## config.mk

```make
export PLATFORM = asap7
export DESIGN_NAME = alu_req_scheduler
export DESIGN_NICKNAME = d
export VERILOG_FILES = /design/src/rtl/alu_pkg.sv /design/src/rtl/rr_arbiter.sv /design/src/rtl/alu_req_scheduler.sv
export SDC_FILE = /design/constraint.sdc
export NUM_CORES = 1
export LEC_CHECK = 0
export BUFFER_PORTS_ARGS = -buffer_cell BUFx4_ASAP7_75t_R
export CELL_PAD_IN_SITES_DETAIL_PLACEMENT = 1
export CELL_PAD_IN_SITES_GLOBAL_PLACEMENT = 1
export CORE_AREA = 0.5 0.5 23.1 18.8
export CORNER = TC
export CTS_CLUSTER_DIAMETER = 20
export DETAILED_ROUTE_END_ITERATION = 7
export DIE_AREA = 0 0 23.6 19.3
export PLACE_DENSITY_LB_ADDON = 0.1
export REMOVE_ABC_BUFFERS = 1
export SETUP_SLACK_MARGIN = 10.0
export SKIP_CTS_REPAIR_TIMING = 1
export SLEW_MARGIN = 30
export SYNTH_ARGS = -nofsm -noshare
export SYNTH_HDL_FRONTEND = slang
export SYNTH_SLANG_ARGS = --single-unit
```

## constraint.sdc

```tcl
# times in ps, capacitances in fF
create_clock -name clk -period 549 [get_ports clk]
set_input_delay 27.45 -clock clk [delete_from_list [all_inputs] [get_ports clk]]
set_output_delay 27.45 -clock clk [all_outputs]
set_load 2 [all_outputs]
```

## src/rtl/alu_pkg.sv

```systemverilog
// Shared definitions for the ALU request scheduler: opCode map, FSM state
// encoding and the opCode legality check.
package alu_pkg;

  localparam logic [3:0] OpNoop        = 4'd0;
  localparam logic [3:0] OpReset       = 4'd1;
  localparam logic [3:0] OpOr          = 4'd3;
  localparam logic [3:0] OpAnd         = 4'd5;
  localparam logic [3:0] OpAdd         = 4'd6;
  localparam logic [3:0] OpSub         = 4'd8;
  localparam logic [3:0] OpEqual       = 4'd12;
  localparam logic [3:0] OpGreaterThan = 4'd13;
  localparam logic [3:0] OpLessThan    = 4'd14;
  localparam logic [3:0] OpError       = 4'd15;

  typedef enum logic [1:0] {
    StIdle = 2'd0,
    StExec = 2'd1,
    StResp = 2'd2
  } sched_state_e;

  // Codes with no ALU implementation are answered by the scheduler itself.
  function automatic logic op_is_legal(input logic [3:0] op);
    logic legal;
    legal = 1'b1;
    case (op)
      4'd2, 4'd4, 4'd7, 4'd9, 4'd10, 4'd11, 4'd15: legal = 1'b0;
      default:                                     legal = 1'b1;
    endcase
    return legal;
  endfunction

endpackage

```

## src/rtl/rr_arbiter.sv

```systemverilog
// Combinational round-robin arbiter: grants the first requester at or after
// ptr (wrapping), returning a one-hot grant and the granted index.
module rr_arbiter #(
  parameter int unsigned NUM_REQ = 4,
  parameter int unsigned ID_W    = 2
) (
  input  logic [NUM_REQ-1:0] req,
  input  logic [ID_W-1:0]    ptr,
  input  logic               en,
  output logic [NUM_REQ-1:0] grant,
  output logic [ID_W-1:0]    idx
);

  // Scan from ptr upward; the first valid requester wins.
  always_comb begin
    logic          found;
    logic [ID_W-1:0] j;
    grant = '0;
    idx   = '0;
    found = 1'b0;
    j     = '0;
    for (int unsigned i = 0; i < NUM_REQ; i++) begin
      j = ID_W'((32'(ptr) + i) % NUM_REQ);
      if (en && !found && req[j]) begin
        found    = 1'b1;
        grant[j] = 1'b1;
        idx      = j;
      end
    end
  end

endmodule

```

## src/rtl/alu_req_scheduler.sv

```systemverilog
// Shares one combinational ALU among NUM_REQ requesters. One operation is in
// flight at a time: grant -> hold ALU inputs ALU_LAT cycles -> present response.
// Optional feature macro ALU_ACC_EN adds an accumulator that can replace operand b.
module alu_req_scheduler
  import alu_pkg::*;
#(
  parameter int unsigned NUM_REQ = 4,
  parameter int unsigned ID_W    = 2,
  parameter int unsigned ALU_LAT = 1
) (
  input  logic                 clk,
  input  logic                 reset,
  input  logic [NUM_REQ-1:0]   req_valid,
  output logic [NUM_REQ-1:0]   req_ready,
  input  logic [32*NUM_REQ-1:0] req_a,
  input  logic [32*NUM_REQ-1:0] req_b,
  input  logic [4*NUM_REQ-1:0] req_op,
`ifdef ALU_ACC_EN
  input  logic [NUM_REQ-1:0]   req_use_acc,
`endif
  output logic [31:0]          alu_a,
  output logic [31:0]          alu_b,
  output logic [3:0]           alu_op,
  input  logic [31:0]          alu_result,
  input  logic                 alu_zero,
  input  logic                 alu_carry,
  input  logic                 alu_overflow,
  output logic                 rsp_valid,
  input  logic                 rsp_ready,
  output logic [ID_W-1:0]      rsp_id,
  output logic [31:0]          rsp_result,
  output logic                 rsp_zero,
  output logic                 rsp_carry,
  output logic                 rsp_overflow,
  output logic                 rsp_err
);

  sched_state_e      state_q;
  logic [ID_W-1:0]   ptr_q;
  logic [3:0]        cnt_q;
  logic [NUM_REQ-1:0] grant;
  logic [ID_W-1:0]   g_idx;
  logic [31:0]       g_sel;
  logic [31:0]       win_a;
  logic [31:0]       win_b;
  logic [3:0]        win_op;
  logic              win_legal;
  logic [ID_W-1:0]   ptr_next;

  // Arbitration only while idle and out of reset, so req_ready is zero otherwise.
  rr_arbiter #(
    .NUM_REQ(NUM_REQ),
    .ID_W   (ID_W)
  ) u_arb (
    .req  (req_valid),
    .ptr  (ptr_q),
    .en   (reset && (state_q == StIdle)),
    .grant(grant),
    .idx  (g_idx)
  );

  assign req_ready = grant;
  assign g_sel     = 32'(g_idx);
  assign win_a     = req_a[32*g_sel +: 32];
  assign win_op    = req_op[4*g_sel +: 4];
  assign win_legal = op_is_legal(win_op);
  assign ptr_next  = (g_idx == ID_W'(NUM_REQ - 1)) ? '0 : g_idx + ID_W'(1);

`ifdef ALU_ACC_EN
  logic [31:0] acc_q;

  assign win_b = req_use_acc[g_idx] ? acc_q : req_b[32*g_sel +: 32];

  // Accumulator follows every accepted non-error result; a RESET op clears it.
  always_ff @(posedge clk) begin
    if (!reset) begin
      acc_q <= '0;
    end else if (state_q == StResp && rsp_ready && !rsp_err) begin
      acc_q <= (alu_op == OpReset) ? '0 : rsp_result;
    end
  end
`else
  assign win_b = req_b[32*g_sel +: 32];
`endif

  // Scheduler FSM with its operand, counter and response registers.
  always_ff @(posedge clk) begin
    if (!reset) begin
      state_q      <= StIdle;
      ptr_q        <= '0;
      cnt_q        <= '0;
      alu_a        <= '0;
      alu_b        <= '0;
      alu_op       <= OpNoop;
      rsp_valid    <= 1'b0;
      rsp_id       <= '0;
      rsp_result   <= '0;
      rsp_zero     <= 1'b0;
      rsp_carry    <= 1'b0;
      rsp_overflow <= 1'b0;
      rsp_err      <= 1'b0;
    end else begin
      unique case (state_q)
        StIdle: begin
          if (|grant) begin
            ptr_q  <= ptr_next;
            rsp_id <= g_idx;
            if (win_legal) begin
              alu_a   <= win_a;
              alu_b   <= win_b;
              alu_op  <= win_op;
              cnt_q   <= 4'(ALU_LAT - 1);
              rsp_err <= 1'b0;
              state_q <= StExec;
            end else begin
              // Unimplemented op: ALU left idle, answer directly with an error.
              alu_op       <= OpNoop;
              rsp_err      <= 1'b1;
              rsp_result   <= '0;
              rsp_zero     <= 1'b0;
              rsp_carry    <= 1'b0;
              rsp_overflow <= 1'b0;
              rsp_valid    <= 1'b1;
              state_q      <= StResp;
            end
          end
        end
        StExec: begin
          if (cnt_q == 4'd0) begin
            rsp_result   <= alu_result;
            rsp_zero     <= alu_zero;
            rsp_carry    <= alu_carry;
            rsp_overflow <= alu_overflow;
            rsp_valid    <= 1'b1;
            state_q      <= StResp;
          end else begin
            cnt_q <= cnt_q - 4'd1;
          end
        end
        StResp: begin
          if (rsp_ready) begin
            rsp_valid <= 1'b0;
            state_q   <= StIdle;
          end
        end
        default: state_q <= StIdle;
      endcase
    end
  end

endmodule

```

After elaboration in Yosys (flattened, before gate mapping):

Index checks and enable logic that the tools add are counted.

* register bits: 115
* input bits: 314
* output and inout bits: 111
* word-level logic and storage cells: 132

* add/subtract/negate cells: 5
* magnitude comparators: 8
* eq/ne operators: 16
* shift operators: 3
* mux-type cells: 56
* bitwise operators: 4
* reduce and logical (&&, ||, !) cells: 27

Operators with widths (count)
* indexed part select 128 x 8 -> 32 bit: 2
* 2-to-1 mux 32 bit: 3
* case mux 32 bit (2 select lines): 1
* 2-to-1 mux 4 bit: 8
* 2-to-1 mux 1 bit: 21
* 2-to-1 mux 2 bit: 9
* equality test 4 bit, second input constant: 4
* indexed part select 16 x 5 -> 4 bit: 1
* logical AND 1 bit: 12
* less-than comparator 2 x 3 -> 1 bit, second input constant: 4
* OR 4 bit: 3
* binary-select mux 1 bit (select 2 bit): 4
* demux 1 bit (select 2 bit): 4
* equality test 4 x 3 -> 1 bit, second input constant: 2
* greater-or-equal comparator 2 x 1 -> 1 bit, second input constant: 4
* inequality test 2 bit, second input constant: 4
* case mux 4 bit (2 select lines): 1
* AND reduction 4 bit: 2
* OR reduction 7 bit: 1
* case mux 1 bit (2 select lines): 3
* case mux 2 bit (3 select lines): 1
* AND reduction 3 bit: 2
* AND reduction 5 bit: 1
* adder 2 x 1 -> 2 bit, second input constant: 2
* 15 further kinds: 20

Longest topological paths before layout:

Gate-level depths: netlist (run 1).

* depth after elaboration: 22
* gate-level depth with buffers: 17
* depth with buffers taken out: 10

Hierarchy:

From an unflattened synthesis (run 1), not the netlist that was laid out.

* cell total of the unflattened synthesis: 1091
* area total of the unflattened synthesis: 118.171 um^2

By module, submodules not included
* alu_req_scheduler: times used 1, cells an instance 1028, area each 111.522 um^2, seq. area each 33.534 um^2
* rr_arbiter: times used 1, cells an instance 63, area each 6.648 um^2, seq. area each 0.000 um^2

Worst setup path before layout (run 1):

Ideal clock, no wire load.

* path type: register to register
* start: register state_q[1]
* end: register alu_a[12]
* library setup time: 20.1 ps
* data arrival time: 471.3 ps
* path slack: 57.6 ps
* cell stages (with the launch flop): 16
* buffers on the path: 5
* clock period less this slack: 491.4 ps
* cells stage by stage: DFFHQNx1 -> NAND2x1 -> OR2x2 -> BUFx2 -> AO221x1 -> OA221x2 -> AO21x1 -> BUFx6f -> AO32x1 -> XNOR2x1 -> AOI221x1 -> BUFx6f -> NAND2x2 -> BUFx6f -> BUFx6f -> OA211x2

* cells in the longest elaborated chain, start to end: 21
* elaborated cells on any way between the ends: 39
* those cells by class: eq/ne (7); shift (2); mux (11); bitwise (4); reduce/logical (15)

RTL lines
* from (decl): RTL line alu_req_scheduler.sv:38 `sched_state_e state_q;`
* from (signal assigned): RTL line alu_req_scheduler.sv:89 `state_q <= StIdle;`
* from (signal assigned): RTL line alu_req_scheduler.sv:114 `state_q <= StExec;`
* from (signal assigned): RTL line alu_req_scheduler.sv:124 `state_q <= StResp;`
* zero test 2 bit (*): RTL line alu_req_scheduler.sv:57, alu_req_scheduler.sv:103
* logical AND 1 bit: RTL line alu_req_scheduler.sv:57 `.en (reset && (state_q == StIdle)),`
* logical AND 1 bit: RTL line rr_arbiter.sv:24 `if (en && !found && req[j]) begin`
* 2-to-1 mux 1 bit: RTL line rr_arbiter.sv:24
* zero test 1 bit: RTL line rr_arbiter.sv:24
* logical AND 1 bit (2 in series): RTL line rr_arbiter.sv:24
* 2-to-1 mux 1 bit: RTL line rr_arbiter.sv:24
* zero test 1 bit: RTL line rr_arbiter.sv:24
* [... 3 more ...]
* zero test 1 bit: RTL line rr_arbiter.sv:24
* logical AND 1 bit (2 in series): RTL line rr_arbiter.sv:24
* 2-to-1 mux 2 bit: RTL line rr_arbiter.sv:24
* indexed part select 16 x 5 -> 4 bit: RTL line alu_req_scheduler.sv:65 `assign win_op = req_op[4*g_sel +: 4];`
* equality test 4 x 2 -> 1 bit (tied with other cells): RTL line alu_pkg.sv:26 `case (op)`
* OR reduction 7 bit: RTL line alu_pkg.sv:26
* NOT 1 bit (no source line)
* AND reduction 3 bit (no source line)
* to (signal assigned): RTL line alu_req_scheduler.sv:109 `alu_a <= win_a;`
* to (decl): RTL line alu_req_scheduler.sv:21 `output logic [31:0] alu_a,`

Mark *: on every way between the ends. The rest lies on a longest branch, timed or not.
A chain may end at the register's enable or synchronous reset.

Worst setup path after layout (run 1):

* start: register ptr_q[1]
* end: register alu_a[3]

* cells in the longest elaborated chain, start to end: 21
* elaborated cells on any way between the ends: 68
* those cells by class: add/sub (3); order compare (8); eq/ne (7); shift (2); mux (27); bitwise (4); reduce/logical (17)

RTL lines
* from (decl): RTL line alu_req_scheduler.sv:39 `logic [ID_W-1:0] ptr_q;`
* from (signal assigned): RTL line alu_req_scheduler.sv:106 `ptr_q <= ptr_next;`
* binary-select mux 1 bit (select 2 bit): RTL line rr_arbiter.sv:24
* 2-to-1 mux 1 bit (implied by the code): RTL line rr_arbiter.sv:24
* logical AND 1 bit: RTL line rr_arbiter.sv:24
* 2-to-1 mux 1 bit: RTL line rr_arbiter.sv:24
* zero test 1 bit: RTL line rr_arbiter.sv:24
* logical AND 1 bit (2 in series): RTL line rr_arbiter.sv:24
* 2-to-1 mux 1 bit: RTL line rr_arbiter.sv:24
* zero test 1 bit: RTL line rr_arbiter.sv:24
* [... 3 more ...]
* zero test 1 bit: RTL line rr_arbiter.sv:24
* logical AND 1 bit (2 in series): RTL line rr_arbiter.sv:24
* 2-to-1 mux 2 bit: RTL line rr_arbiter.sv:24
* indexed part select 16 x 5 -> 4 bit: RTL line alu_req_scheduler.sv:65
* equality test 4 x 2 -> 1 bit (tied with other cells): RTL line alu_pkg.sv:26
* OR reduction 7 bit: RTL line alu_pkg.sv:26
* NOT 1 bit (no source line)
* AND reduction 3 bit (no source line)

Several ways; a longest one is shown, not always the timed one. The select of a mux whose other input is x is not followed.

==> key figures, run 1 <==
Die
  • I/O pin total: roughly 430
  • Cell Rows: 67
  • Die height: 19.3 microns
  • Die width: 23.6 microns
  • Die area: roughly 460 sq um
  • Core Region: about 400 sq um
  • Initial core utilization: 29.8%

Job
  • Max-cap violation count: 0

Finish
  • Finished Layout Cells: 1652
  • ANT cells: 0
  • # fillers: between 2000 and 3000
  • Share of cells above drive strength 1: 61.3%
  • Number of nets in the layout: approximately 1800
  • Area growth, synth to finish: 45.5%

Worst setup path
  • CP arrival: 590 ps
  • Setup crit end kind: flip-flop
  • WS Path Type: reg2reg
  • CP Launch Type: flip-flop
  • Crit-path max FO: 65
  • WP data required: 610 ps

Place
  • Hpwl dp: 2960 microns
  • Port Buffers: 424
  • Post-Place Cells: around 1600
  • Placer Congestion: ~0.57

Synth
  • Largest area contributor in the netlist: DFFHQNx1
  • Main synth FF type: DFFHQNx1
  • Sequential-to-total area share from yosys stat: 27.6%
  • Count of cell types in the netlist: 37
  • Synth top area share: 27.6%
  • Syn Std Cell Area: roughly 120 sq um
  • Synth top area cells: DFFHQNx1 28%, AND2x2 17%, AO21x1 13%
  • Post-synthesis register bit count: 115
  • Synth top cells by count: 240 x AND2x2, 175 x AO21x1, 118 x INVx1
  • Post-synth ARST share: 0%
  • Syn Inst Count: 1101
  • Syn_area_per_cell: 0.110 sq um
  • Syn. warnings: 1
  • Count leader, synth: AND2x2

Hold path
  • Worst Hold Class: in2reg

Drt
  • Via count: approximately 12000
  • WL final: 4080 microns
  • Post-DRT Antenna Nets: 0
  • TritonRoute pass-1 iters: 3
  • WL per Instance: around 2.5 microns
  • DR vias/cell: around 7
  • Residual DRC count: 0
  • Drt first-iter violations: ~260

Clocking
  • Total clock sinks: 115
  • Clock root cell: BUFx8
  • Clock tree buffer depth: 2
  • H-Tree Depth: 4
  • CTS tree: done
  • CTS clk-pin slew, worst paths: ~14 ps
  • Number of CTS-inserted buffers: 17
  • Clk Latency, worst-skew pair: 78 ps

STA
  • RSZ-0062 raised after global routing: no
  • Final hold violation count: 0
  • Count of final setup violators: 0
  • Final worst path period share: 96.3%
  • Fin. max-slew vios: 0
  • Hold_ws: 13.1 ps
  • Highest Clock Rate: approximately 1900 MHz
  • Skew final: 6.13 ps
  • Final critical path time including I/O delays and setup: about 530 ps
  • Relative slew margins: between 50% and 60%
  • Slew of the pin with the lowest slew margin: 137 ps

Global routing
  • Top Usage Layer GRT: M2
  • Pin count of the biggest net entering global routing: between 100 and 150
  • Gr usage total: 10.5%
  • M4 usage in global routing: ~6%
  • Routing usage on M3: 17.4%
  • First-pass GRT wire length: 5960 microns
  • Vias in the first global route: about 11000
  • M2 Usage GRT: 24.3%
  • Total gr overflow: 0

Power
  • Tot Pwr: around 2300 uW
  • Power density over the cells: 13200 nW/um^2
  • Total leakage power: 0.183 uW
  • Worst VDD drop: around 0.0052 V

Status
  • Outcome: complete, no violations
[state kept, by name (all words and copies together) (netlist names)]
register,flops
alu_a,32
alu_b,32
alu_op,4
cnt_q,4
ptr_q,2
rsp_carry,1
rsp_err,1
rsp_id,2
rsp_overflow,1
rsp_result,32
rsp_valid,1
rsp_zero,1
state_q,2
[metrics by stage]
stage / TNS, ps / instance area (sq um) / utilization, % / worst slack, ps
final: 0 / 177 / 43.4 / 20.2
after global routing: 0 / 177 / 43.4 / 9.76
after CTS: -7.22 / 171 / 42.0 / -0.877
after detailed placement: 0 / 162 / 39.9 / 1.43
after global placement: 0 / 162 / 39.9 / 7.58
after floorplan: -62861 / 113 / - / -627
[logic make-up after synthesis]
group | after synthesis | synth area share [%]
compound gates | 362 | 31.2
flops | 115 | 27.6
buf+inv | 229 | 11.5
xor+xnor | 2 | 0.276
simple gates | 393 | 29.3
[power breakdown]
part	switching, uW	total (uW)	internal [uW]
Clock	140	445	305
Sequential	22.9	412	389
Combinational	711	1470	758
[critical path, stage by stage, from the launching register on]
cell and delay (ps):
DFFHQNx2 73, BUFx4f 35, AO211x2 32, AO221x1 42
OA221x2 47, AO21x2 42, AO32x1 50, XNOR2x1 19
AOI221x1 22, BUFx6f 28, NAND2x2 14, BUFx10 32
OA211x2 45
[layer usage]
metal	routed length (microns)	up-vias
M1	-	4567
M2	1660	5960
M7	0	-
M4	480	277
M5	303	0
M6	0	0
M3	1640	719
[worst paths after layout]
check	slack (ps)	startpoint	cells after the start	endpoint
worst max register to register	20	ptr_q[1]	12	alu_a[3]
worst min-delay path	13	reset	4	cnt_q[2]
worst min register to register	71	rsp_id[0]	2	rsp_id[0]
worst max-delay path	20	ptr_q[1]	12	alu_a[3]
[final cells by class]
type / count / area (sq um) / share of cell area (%)
Clock buffer: 24 / 7.58 / 4.29
Clock inverter: 8 / 1.02 / 0.578
Inverter: 121 / 5.35 / 3.03
Multi-Input combinational cell: 757 / 73.9 / 41.8
Sequential cell: 115 / 33.6 / 19.0
Tap cell: 134 / 3.91 / 2.21
Timing Repair Buffer: 493 / 51.3 / 29.1
[cells in the final DEF (no fill, tap or decap), types with 8 or more instances in the layout]
cell type and n:
AND2x2 240, DFFHQNx1 113, NOR2x1 12, BUFx3 17, OA211x2 71, INVx1 118
AND3x1 9, BUFx2 36, BUFx16f 20, AO21x1 174, NAND2x1 16, AOI21x1 8
OR3x1 71, OA21x2 73, BUFx4 424, AND5x1 35
Note: power is estimated with default switching activity, not from simulation.
==> run 2: changes to the inputs <==
- CORE_AREA: 0.5 0.5 23.1 18.8 -> 0.5 0.5 21.2 17.3
- DIE_AREA: 0 0 23.6 19.3 -> 0 0 21.7 17.8
==> key figures, run 2 (synthesis results as in run 1) <==
Status
  • Outcome: complete, no violations

Drt
  • M4 wire length: 427 microns
  • WL final: between 3000 and 4000 microns
  • Via count: 11500
  • WL M3: ~1600 microns
  • DR vias/cell: 7.02
  • TritonRoute pass-1 iters: 6
  • Drt first-iter violations: ~230
  • Wl on M2: 1530 microns
  • Residual DRC count: 0
  • WL per Instance: roughly 2.3 microns
  • Post-DRT Antenna Nets: 0

Die
  • Die width: 21.7 microns
  • I/O pin total: 425
  • Core Region: 345 sq um
  • Initial core utilization: between 30% and 40%
  • Die height: 17.8 microns
  • Cell Rows: 62
  • Die area: 386 sq um

Clocking
  • Clock tree buffer depth: 2
  • Total clock sinks: 115
  • Number of CTS-inserted buffers: 17
  • H-Tree Depth: 4
  • Clk Latency, worst-skew pair: 84 ps
  • CTS tree: done
  • Clock root cell: BUFx4
  • CTS clk-pin slew, worst paths: approximately 14 ps

Place
  • Area after DPL: 162 sq um
  • Port Buffers: 424
  • Hpwl dp: around 2700 microns
  • Place WS: 4.08 ps
  • Placer Congestion: 0.571
  • Post-Place Cells: 1563

STA
  • RSZ-0062 raised after global routing: no
  • Slew of the pin with the lowest slew margin: 165 ps
  • Final critical path time including I/O delays and setup: 529 ps
  • Final worst path period share: 96.3%
  • Final hold violation count: 0
  • Skew final: 5.05 ps
  • Count of final setup violators: 0
  • Highest Clock Rate: around 1900 MHz
  • Fin. max-slew vios: 0
  • Relative slew margins: 48.5%
  • Final worst setup slack: 20.3 ps

Finish
  • # fillers: between 2000 and 3000
  • Finished Layout Cells: 1640
  • Commonest non-fill, non-tap cell in the layout: BUFx4
  • Number of nets in the layout: around 1800
  • Share of cells above drive strength 1: 61.3%
  • Area growth, synth to finish: 43.0%
  • ANT cells: 0
  • Biggest regs: alu_a x32, alu_b x32, rsp_result x32
  • Most frequent cells in the layout: 426 x BUFx4, 240 x AND2x2, 174 x AO21x1
  • Design Area, Final: about 170 sq um

Worst setup path
  • CP arrival: 605 ps
  • RR Endpoint: alu_a[19]
  • Crit path to: alu_a[19]
  • R2R cell count: 13
  • CP Launch Type: flip-flop
  • WS Path Type: reg2reg
  • CP Launch Point: ptr_q[1]
  • WP data required: 626 ps
  • FF-to-FF setup slack: 20 ps
  • Crit-path max FO: 22
  • Setup crit end kind: flip-flop
  • R2r startpoint: ptr_q[1]

Power
  • Power density over the cells: approximately 13000 nW/um^2
  • Worst VDD drop: 0.00693 V
  • Total leakage power: 0.178 uW

Global routing
  • Total gr overflow: 0
  • Gr usage total: 11.6%
  • First-pass GRT wire length: 5740 microns
  • Vias in the first global route: 11000
  • Pin count of the biggest net entering global routing: 146

Job
  • Max-cap violation count: 0

Hold path
  • Worst Hold Depth: 4
  • Worst Hold Class: in2reg
==> run 2: cell count changes in the layout (fill, tap and decap cells not counted), moves of 2 or more <==
| cell | before | now |
|---|---|---|
| BUFx2 | 36 | 38 |
| BUFx24 | 7 | 5 |
| INVx4 | 0 | 2 |
| INVx5 | 2 | 0 |
| BUFx4f | 2 | 5 |
| BUFx10 | 3 | 21 |
| INVx6 | 3 | 1 |
| BUFx4 | 424 | 426 |
| BUFx3 | 17 | 14 |
| BUFx16f | 20 | 4 |
| BUFx6f | 7 | 4 |
==> run 2: layout make-up <==
cell class	instances	area, sq um	area share, %
inverter	121	5.39	3.11
clock inverter	6	0.729	0.420
sequential	115	33.6	19.3
tap	124	3.62	2.08
timing repair buffer	491	50.6	29.2
multi-input combinational	757	73.9	42.6
clock buffer	26	5.79	3.33
==> run 2: worst max-delay path, cell delays in order, from the launching register on <==
cell	delay [ps]
DFFHQNx2	80
BUFx6f	33
AO211x2	31
AO221x1	43
OA221x2	42
BUFx3	25
AOI221x1	20
AO22x1	41
XNOR2x1	27
AOI221x1	39
BUFx3	37
BUFx4f	33
AO21x1	27
OA211x2	35
==> run 2: through the flow <==
step	setup TNS (ps)	utilization (%)	total power, uW	hold slack, ps
3_5_place_dp	0	46.9	1840	69.3
2_1_floorplan	-62861	-	1440	30.5
6_report	0	50.3	2220	6.23
4_1_cts	0	48.8	2180	-13.4
5_1_grt	0	50.3	2310	0.952
3_3_place_gp	0	46.9	1830	69.3
==> run 2: per-layer routing <==
layer | track usage [%] | up-vias | part of all wire (%)
M1 | - | 4563 | -
M2 | 26.9 | 5939 | 40
M3 | 19.8 | 718 | 42
M4 | 5.90 | 298 | 11
M5 | 5.05 | 0 | 6.7
M6 | 0 | 0 | 0
M7 | 0 | - | 0
==> run 2: worst min path at each step <==
stage / start / to / slack (ps)
2_1_floorplan: reset / alu_op[1] / 31
3_3_place_gp: alu_op[0] / alu_op[0] / 69
3_5_place_dp: alu_op[0] / alu_op[0] / 69
4_1_cts: reset / alu_op[0] / -13
5_1_grt: alu_result[7] / rsp_result[7] / 1
6_report: reset / alu_op[0] / 6
==> run 2: where the power goes <==
part           internal, uW  switching [uW]
clock                   227             116
sequential              388            23.2
combinational           755             708
total                  1370             847
==> run 3: changes to the inputs <==
- CELL_PAD_IN_SITES_DETAIL_PLACEMENT: 1 -> not set
- CELL_PAD_IN_SITES_GLOBAL_PLACEMENT: 1 -> not set
- CORE_AREA: 0.5 0.5 21.2 17.3 -> 0.5 0.5 18.1 14.8
- DIE_AREA: 0 0 21.7 17.8 -> 0 0 18.6 15.3
- PLACE_DENSITY: not set -> 0.82
- PLACE_DENSITY_LB_ADDON: 0.1 -> not set
==> key figures, run 3 (synthesis results as in run 1) <==
Status
  • Outcome: complete, no violations

Finish
  • Share of cells above drive strength 1: between 60% and 70%
  • ANT cells: 0
  • Finished Layout Cells: 1612
  • Area growth, synth to finish: 40.3%
  • Commonest non-fill, non-tap cell in the layout: BUFx4
  • # fillers: about 1300
  • Design Area, Final: 170 sq um
  • Number of nets in the layout: 1810
  • Biggest regs: alu_a x32, alu_b x32, rsp_result x32
  • Most frequent cells in the layout: 425 x BUFx4, 240 x AND2x2, 174 x AO21x1

Place
  • Post-Place Cells: 1543
  • Hpwl dp: 2570 microns
  • Area after DPL: between 150 and 200 sq um
  • Placer Congestion: 0.599
  • Port Buffers: 424

Clocking
  • Clk Latency, worst-skew pair: 81 ps
  • Number of CTS-inserted buffers: 17
  • CTS clk-pin slew, worst paths: 14 ps
  • Total clock sinks: 115
  • CTS tree: done
  • Clock root cell: BUFx4
  • Clock tree buffer depth: 2
  • H-Tree Depth: 4

Die
  • I/O pin total: 425
  • Core Region: between 200 and 250 sq um
  • Initial core utilization: 49.2%
  • Die height: 15.3 microns
  • Die area: 285 sq um
  • Die width: 18.6 microns
  • Cell Rows: 52

Global routing
  • Total gr overflow: 0
  • First-pass GRT wire length: 5190 microns
  • Gr usage total: between 10 and 15%
  • Pin count of the biggest net entering global routing: about 150
  • Vias in the first global route: 10900

STA
  • Slew of the pin with the lowest slew margin: 260 ps
  • Count of final setup violators: 0
  • Fin. max-slew vios: 0
  • Skew final: roughly 4.4 ps
  • Highest Clock Rate: 1910 MHz
  • Relative slew margins: 18.7%
  • Final critical path time including I/O delays and setup: 523 ps
  • Final hold violation count: 0
  • Final worst path period share: roughly 95%
  • RSZ-0062 raised after global routing: no

Drt
  • Residual DRC count: 0
  • Post-DRT Antenna Nets: 0
  • M4 wire length: just over 600 microns
  • WL final: 3480 microns
  • DR vias/cell: 7.17
  • Via count: 11600
  • Wl on M2: 1100 microns
  • WL M3: 1570 microns
  • Drt first-iter violations: 376
  • WL per Instance: 2.16 microns
  • TritonRoute pass-1 iters: 4

Worst setup path
  • Setup crit end kind: flip-flop
  • CP Launch Type: flip-flop
  • FF-to-FF setup slack: 26 ps
  • Critical path, cell by cell: INVx3, AO211x2, AO221x1, OA221x2, AO21x2, AO32x1, AND4x1, AOI221x1, BUFx6f, NAND2x2, BUFx6f, OA211x2
  • Critical path's most frequent cell: BUFx6f
  • CP max-delay cell: DFFHQNx2
  • CP peak stage delay: approximately 75 ps
  • Crit-path max FO: 49
  • WS Path Type: reg2reg
  • WP data required: 616 ps
  • CP arrival: 590 ps

Power
  • Power density over the cells: 12600 nW/um^2
  • Total leakage power: 0.172 uW
  • Worst VDD drop: 0.00770 V

Hold path
  • Worst Hold Class: in2reg

Job
  • Max-cap violation count: 0
## run 3: cell types whose count changed in the layout (fill, tap and decap cells not counted), moves of 2 or more
cell / change
BUFx16f: -3
BUFx24: -3
BUFx6f: +2
INVx4: -2
## run 3: final timing paths
| kind | start | endpoint | cells after the start |
|---|---|---|---|
| setup / recovery | ptr_q[0] | alu_a[3] | 12 |
| hold / removal | reset | alu_op[0] | 4 |
| setup reg to reg | ptr_q[0] | alu_a[3] | 12 |
| hold reg to reg | rsp_id[1] | rsp_id[1] | 2 |
## run 3: critical path: cells and delay by family (launching register included)
family	cells	cell delay (ps)
flip-flops	1	75
AND/OR/NAND/NOR	2	50
buffers and inverters	3	86
AO/OA/AOI/OAI	7	266
## run 3: report_power, final
group | switching [uW] | internal [uW] | total, uW
logic | 692 | 729 | 1420
clock network | 105 | 208 | 313
registers | 23.6 | 388 | 412
## run 3: layout make-up
cell class              instances  area (sq um)  area share [%]
clock inverters                 4         0.292           0.171
clock buffers                  27          5.48            3.22
repair buffers                484          48.7            28.6
well taps                     104          3.03            1.78
inverters                     121          5.35            3.14
multi-input cells             757          73.9            43.4
flip-flops and latches        115          33.6            19.7
## run 3: layer usage
layer	GRT usage, %	up-vias	share of wire (%)
M1	-	4547	-
M2	29.2	5783	32
M3	27.2	967	45
M4	9.17	251	18
M5	4.30	2	5.3
M6	0	0	0.029
M7	0	-	0
## run 3: metrics by stage
step                setup TNS (ps)  setup WS, ps  total power, uW  hold slack [ps]  utilization (%)
finish                           0          25.8             2150             10.1             69.1
global route                     0          13.5             2220             6.17             69.1
CTS                              0          17.5             2120            -10.3             67.8
detailed placement               0          16.4             1810             71.2             65.4
global placement                 0          25.9             1800             71.2             65.4
floorplan                   -62861          -627             1440             30.5                -
